$ cat src/rtl/jk_pkg.sv
// Shared JK definitions: {j,k} operation encoding, next-state rule and popcount helper.
package jk_pkg;

    typedef enum logic [1:0] {
        HOLD   = 2'b00,
        RESET  = 2'b01,
        SET    = 2'b10,
        TOGGLE = 2'b11
    } jk_op_e;

    localparam int unsigned POP_MAX_W = 256;

    function automatic logic jk_next(input logic q, input logic j, input logic k);
        jk_op_e op;
        op = jk_op_e'({j, k});
        case (op)
            HOLD:    return q;
            RESET:   return 1'b0;
            SET:     return 1'b1;
            TOGGLE:  return ~q;
            default: return q;
        endcase
    endfunction

    // Callers zero-extend their vector to POP_MAX_W bits.
    function automatic int unsigned popcount(input logic [POP_MAX_W-1:0] v);
        int unsigned n;
        n = 0;
        for (int unsigned i = 0; i < POP_MAX_W; i++) begin
            n += int'(v[i]);
        end
        return n;
    endfunction

endpackage

$ cat src/rtl/jk_bit.sv
// Single JK bit: combinational next-state from the current q and the J/K request.
module jk_bit
    import jk_pkg::*;
(
    input  logic q,
    input  logic j,
    input  logic k,
    output logic q_jk
);

    assign q_jk = jk_next(q, j, k);

endmodule

$ cat src/rtl/jk_reg_bank.sv
// Bank of WIDTH JK flip-flops with shared reset/load/enable, change flag and flip count.
// Optional saturating change-event counter enabled by `define JK_CHANGE_CNT_EN.
module jk_reg_bank
    import jk_pkg::*;
#(
    parameter int unsigned      WIDTH     = 8,
    parameter logic [WIDTH-1:0] RESET_VAL = '0,
    parameter int unsigned      CNT_W     = 16
) (
    input  logic                       clk,
    input  logic                       rst,
    input  logic                       en,
    input  logic                       load,
    input  logic [WIDTH-1:0]           load_data,
    input  logic [WIDTH-1:0]           j,
    input  logic [WIDTH-1:0]           k,
    input  logic                       clr_cnt,
    output logic [WIDTH-1:0]           q,
    output logic                       changed,
    output logic [$clog2(WIDTH+1)-1:0] flips,
    output logic [CNT_W-1:0]           change_cnt
);

    localparam int unsigned FLIPS_W = $clog2(WIDTH + 1);

    logic [WIDTH-1:0]     r_q = RESET_VAL;
    logic                 r_changed = 1'b0;
    logic [FLIPS_W-1:0]   r_flips = '0;
    logic [WIDTH-1:0]     w_jk;
    logic [WIDTH-1:0]     w_next;
    logic [WIDTH-1:0]     w_diff;
    logic [POP_MAX_W-1:0] w_diff_ext;

    for (genvar gi = 0; gi < WIDTH; gi++) begin : g_bit
        jk_bit u_bit (
            .q    (r_q[gi]),
            .j    (j[gi]),
            .k    (k[gi]),
            .q_jk (w_jk[gi])
        );
    end

    always_comb begin
        w_next = r_q;
        if (load) begin
            w_next = load_data;
        end else if (en) begin
            w_next = w_jk;
        end
    end

    assign w_diff     = w_next ^ r_q;
    assign w_diff_ext = POP_MAX_W'(w_diff);

    always_ff @(posedge clk) begin
        if (rst) begin
            r_q       <= RESET_VAL;
            r_changed <= 1'b0;
            r_flips   <= '0;
        end else begin
            r_q       <= w_next;
            r_changed <= |w_diff;
            r_flips   <= FLIPS_W'(popcount(w_diff_ext));
        end
    end

`ifdef JK_CHANGE_CNT_EN
    logic [CNT_W-1:0] r_cnt = '0;

    always_ff @(posedge clk) begin
        if (rst || clr_cnt) begin
            r_cnt <= '0;
        end else if ((|w_diff) && (r_cnt != '1)) begin
            r_cnt <= r_cnt + 1'b1;
        end
    end

    assign change_cnt = r_cnt;
`else
    logic w_unused_clr_cnt;
    assign w_unused_clr_cnt = clr_cnt;
    assign change_cnt       = '0;
`endif

    assign q       = r_q;
    assign changed = r_changed;
    assign flips   = r_flips;

endmodule

$ cat config.mk
export PLATFORM = asap7
export DESIGN_NAME = jk_reg_bank
export DESIGN_NICKNAME = d
export VERILOG_FILES = /design/src/rtl/jk_pkg.sv /design/src/rtl/jk_bit.sv /design/src/rtl/jk_reg_bank.sv
export SDC_FILE = /design/constraint.sdc
export NUM_CORES = 1
export LEC_CHECK = 0
export ABC_AREA = 1
export BUFFER_PORTS_ARGS = -buffer_cell BUFx2_ASAP7_75t_R
export CORE_ASPECT_RATIO = 0.9
export CORE_MARGIN = 2
export CORE_UTILIZATION = 45
export CORNER = TC
export DETAILED_ROUTE_END_ITERATION = 8
export PLACE_DENSITY = 0.75
export SLEW_MARGIN = 5
export SYNTH_ARGS = -nofsm -noshare
export SYNTH_HDL_FRONTEND = slang
export SYNTH_SLANG_ARGS = --single-unit
$ cat constraint.sdc
# times in ps, capacitances in fF
create_clock -name clk -period 1257 [get_ports clk]
set_input_delay 188.55 -clock clk [delete_from_list [all_inputs] [get_ports clk]]
set_output_delay 188.55 -clock clk [all_outputs]
set_load 2 [all_outputs]
Word-level counts from Yosys, hierarchy flattened
Index checks and enable logic that the tools add are counted.
{"block": "classes", "n_eq_ne": 24, "reduce_logical": 9, "bitwise_logic": 9, "n_mux": 10, "add_sub_neg": 7}
{"cell": "$eq A2 B2 Y1 const B", "n": 16}
{"cell": "$pmux W1 S4", "n": 8}
{"cell": "$add A4 B1 Y4", "n": 4}
{"cell": "$eq A2 B1 Y1 const B", "n": 8}
{"cell": "$logic_not A2 Y1", "n": 8}
{"cell": "$mux W8", "n": 2}
{"cell": "$not A1 Y1", "n": 8}
{"cell": "$reduce_or A8 Y1", "n": 1}
{"cell": "$xor A8 B8 Y8", "n": 1}
{"cell": "$add A3 B1 Y4", "n": 1}
{"cell": "$add A2 B1 Y3", "n": 1}
{"cell": "$add A1 B1 Y2", "n": 1}
{"block": "word_totals", "input_bits": 29, "out_inout_bits": 29, "wordCells": 62, "reg_bits": 13}

Logic depth before layout (Yosys ltp)
{"block": "logic_depth", "depth_word": 12, "mapped_depth": 15}

Modules after synthesis
Synthesis repeated with hierarchy kept, for this count alone.
{"block": "unflattened", "cells_unflattened": 161, "hier_area_um2": 18.546}
{"mod": "jk_reg_bank", "cells_per_inst": 137, "instances": 1, "area_each_um2": 15.513, "seq_area_each_um2": 3.791}
{"mod": "jk_bit", "cells_per_inst": 3, "instances": 8, "area_each_um2": 0.379, "seq_area_each_um2": 0.000}

Worst setup path before layout
OpenSTA, ideal clock, no wires.
{"block": "synth_path", "path_type": "input to register", "from": "input port load", "to": "register r_flips[1], in the netlist flips[1]", "path_stages": 15, "slack_ps": 598.9, "n_path_buf": 2, "setup_ps": 20.1, "arrival_time_ps": 638.0, "path_cell_list": "BUFx12f INVx6 BUFx12f OR2x2 OAI21x1 XOR2x2 FAx1 FAx1 INVx1 FAx1 INVx1 FAx1 INVx1 NAND2x2 AND3x2"}
{"block": "synth_via", "elab_chain_len": 9}
{"item": "from (decl)", "line": "jk_reg_bank.sv:13", "source": "input logic load,"}
{"item": "$mux W8 *", "line": "jk_reg_bank.sv:45", "source": "if (load) begin"}
{"item": "$xor A8 B8 Y8 *", "line": "jk_reg_bank.sv:52", "source": "assign w_diff = w_next ^ r_q;"}
{"item": "$add A1 B1 Y2", "line": "jk_pkg.sv:30", "source": "n += int'(v[i]);"}
{"item": "$add A2 B1 Y3", "line": "jk_pkg.sv:30"}
{"item": "$add A3 B1 Y4", "line": "jk_pkg.sv:30"}
{"item": "$add A4 B1 Y4 (3 in series)", "line": "jk_pkg.sv:30"}
{"item": "$add A4 B1 Y4 *", "line": "jk_pkg.sv:30"}
{"item": "to (signal assigned)", "line": "jk_reg_bank.sv:63", "source": "r_flips <= FLIPS_W'(popcount(w_diff_ext));"}
{"item": "to (decl)", "line": "jk_reg_bank.sv:28", "source": "logic [FLIPS_W-1:0] r_flips = '0;"}
Every way passes the cells marked *; elsewhere a longest branch is shown, timed or not.
A chain may end at the register's enable or synchronous reset.

Worst setup path in the final report
{"block": "layout_path", "from": "input port en", "to": "register r_flips[1], in the netlist flips[1]"}
{"block": "layout_via", "elab_chain_len": 10}
{"item": "from (decl)", "line": "jk_reg_bank.sv:12", "source": "input logic en,"}
{"item": "$mux W8 *", "line": "jk_reg_bank.sv:47", "source": "end else if (en) begin"}
{"item": "$mux W8 *", "line": "jk_reg_bank.sv:45"}
{"item": "$xor A8 B8 Y8 *", "line": "jk_reg_bank.sv:52"}
{"item": "$add A1 B1 Y2", "line": "jk_pkg.sv:30"}
{"item": "$add A2 B1 Y3", "line": "jk_pkg.sv:30"}
{"item": "$add A3 B1 Y4", "line": "jk_pkg.sv:30"}
{"item": "$add A4 B1 Y4 (3 in series)", "line": "jk_pkg.sv:30"}
{"item": "$add A4 B1 Y4 *", "line": "jk_pkg.sv:30"}
Marked as above.

==> flow_summary.ini <==
[run_status]
status = completed

[worst_hold_path]
hp-start = q[1]
hp-class = register to register
holdPathStages = 3
hold_end = q[1]

[detailed_routing]
drt-pass1-iter-count = 2
avgRoutedWirePerCell_um = 1.61
vias = 1106
postRouteWirelength_um = 359
drt.antenna.violating_nets = 0
drt_iter0_drc = 2
viasPerCell = 4.96
route.detailed.drc = 0

[clock_network]
cts_buffer_depth = 2
ctsResizeCount = 0
cts_sinks = 13
post-cts-setup-buffers = 0
clockRootBuffer = BUFx2
path_clk_slew_ps = 24
hold_buffers = 0
htreeDepth = 1
numCtsBuffers = 3
clk_latency_ps = 43
cts_tree = built

[finish]
drive_gt1_share_pct = 40.3
antenna_cells = 0
nets = 215
fin_area_um2 = 20.3
fillers = 223
postLayoutCoreUtil_pct = 54.3
area_delta_synth_final_pct = 12.1
regArea_um2 = 3.79
multi_input_area_um2 = 9.99

[placement]
place.gp.congestion = 0.498
dp_hpwl_um = 322
dpl_cell_area_um2 = 20.0
portBuffers = 40
dp_slack_ps = 536

[floorplan]
die_height_um = 10.0
die_x_um = 10.7
rows = 21
dieArea_um2 = 107
pin_count = 58
coreArea_um2 = 37.4
initial_utilization_pct = 48.4

[critical_path]
critical_path_class = primary input to register
crit_arrival_ps = 697
cp-start-kind = primary input
worst_r2r_path_depth = 13
critPathRequiredTime_ps = 1288
critPathCaptureType = register
r2r_start = q[0]
reg2reg_slack_ps = 732
path_max_fanout = 17
r2r-end = flips[1]

[global_route]
grt_pass1_vias = 1210
overflow = 0
grt_util_all_layers_pct = 4.18
grt_pass1_wl_um = 563
grt_max_degree = 18

[timing]
fin_skew_ps = 3.38
worst_pin_slew_ps = 97.2
timing.hold.ws_ps = 76.4
slew_viol_final = 0
rsz0062_at_grt = false
fin_setup_tns_ps = 0
slew-limit-headroom_pct = 69.6
setup_viol = 0
fmax_mhz = 1500
layout_setup_ws_ps = 590
fin_crit_ps = 667
hold_viol = 0
period_share_pct = 53.0

[yosys]
ys_warn_count = 1
ys_ff_latch = 13
ys_top_cells_by_count = BUFx2 (25), INVx1 (24)
async_reset_ff_share_pct = 0
synth_area_um2 = 18.1
yosys_most_used_dff = DFFHQNx1
synth_most_common_cell = BUFx2
syn_avg_cell_area_um2 = 0.119
synthCells = 152
synth_cell_types = 24
synth_top_area_cell = DFFHQNx1
synth_area_leaders = DFFHQNx1 (21%), BUFx2 (10%), AOI21x1 (8.4%)
synth_top_area_share_pct = 21.0
yosysSeqAreaShare_pct = 21.0

[power_and_ir_drop]
p_per_area_nw_per_um2 = 2910
ir_drop_mv = 0.817
p_leak_nw = 13.7

[job]
maxCapViolations = 0
[area by class of cell]
type	instances	area share (%)
clock buffers	4	1.44
inverters	27	6.76
multi-input cells	81	49.2
flip-flops and latches	13	18.7
well taps	42	6.04
tie cells	16	3.45
repair buffers	40	14.4
[per-layer routing]
| layer | GRT usage, % | wire, µm |
|---|---|---|
| M2 | 7.38 | 122 |
| M3 | 7.64 | 146 |
| M4 | 3.69 | 58 |
| M5 | 2.07 | 32 |
| M6 | 0 | 0 |
| M7 | 0 | 0 |
[where the power goes]
part	internal [W]	switching (W)
registers	0.0000153	0.00000116
clock network	0.00000323	0.00000423
logic	0.0000136	0.0000214
total	0.0000322	0.0000268
[worst max-delay path, stage by stage]
cell     delay, ps
BUFx2           47
NAND2x1         31
OAI21x1         14
OAI21x1         19
XOR2x2          35
FAx1            77
FAx1            53
INVx1           21
FAx1            19
INVx1           18
FAx1            79
INVx1           37
NAND2x2         24
AND3x2          30
[cells in the final DEF (no fill, tap or decap), types with 2 or more instances in the layout]
cell type,netlist,final
BUFx2,25,44
NOR2x1,13,13
AO31x2,5,5
OAI21x1,13,13
FAx1,4,4
XOR2x2,7,7
NAND2x2,3,3
NAND2x1,10,10
AND3x2,2,2
DFFHQNx1,13,13
OR2x2,6,6
INVx1,24,24
TIELOx1,1,16
AOI21x1,13,13
[flip-flops by register name, summed over array words and instances (netlist names)]
name / count
flips: 4
changed: 1
q: 8
[worst max path at each step]
stage / startpoint / endpoint / slack, ps / depth (start not counted)
2_1_floorplan: load / flips[1] / 599 / 15
3_3_place_gp: en / flips[1] / 549 / 14
3_5_place_dp: en / flips[1] / 536 / 14
4_1_cts: en / flips[1] / 587 / 14
5_1_grt: en / flips[1] / 569 / 14
6_report: en / flips[1] / 590 / 14
[through the flow]
stage	power (W)	std cells
6_report	0.0000590	223
5_1_grt	0.0000616	223
4_1_cts	0.0000595	223
3_5_place_dp	0.0000524	219
3_3_place_gp	0.0000517	219
2_1_floorplan	0.0000490	167
[logic make-up (layout without fill, tap and decap cells)]
| logic type | after synthesis | after routing | synth area share [%] |
|---|---|---|---|
| adder cells (fa/ha/maj) | 4 | 4 | 4.51 |
| AO/OA/AOI/OAI | 31 | 31 | 23.2 |
| other | 1 | 16 | 0.242 |
| buffers and inverters | 57 | 71 | 23.6 |
| XOR/XNOR | 7 | 7 | 6.20 |
| AND/OR/NAND/NOR | 39 | 39 | 21.3 |
| flip-flops | 13 | 13 | 21.0 |
Note: power is estimated with default switching activity, not from simulation.
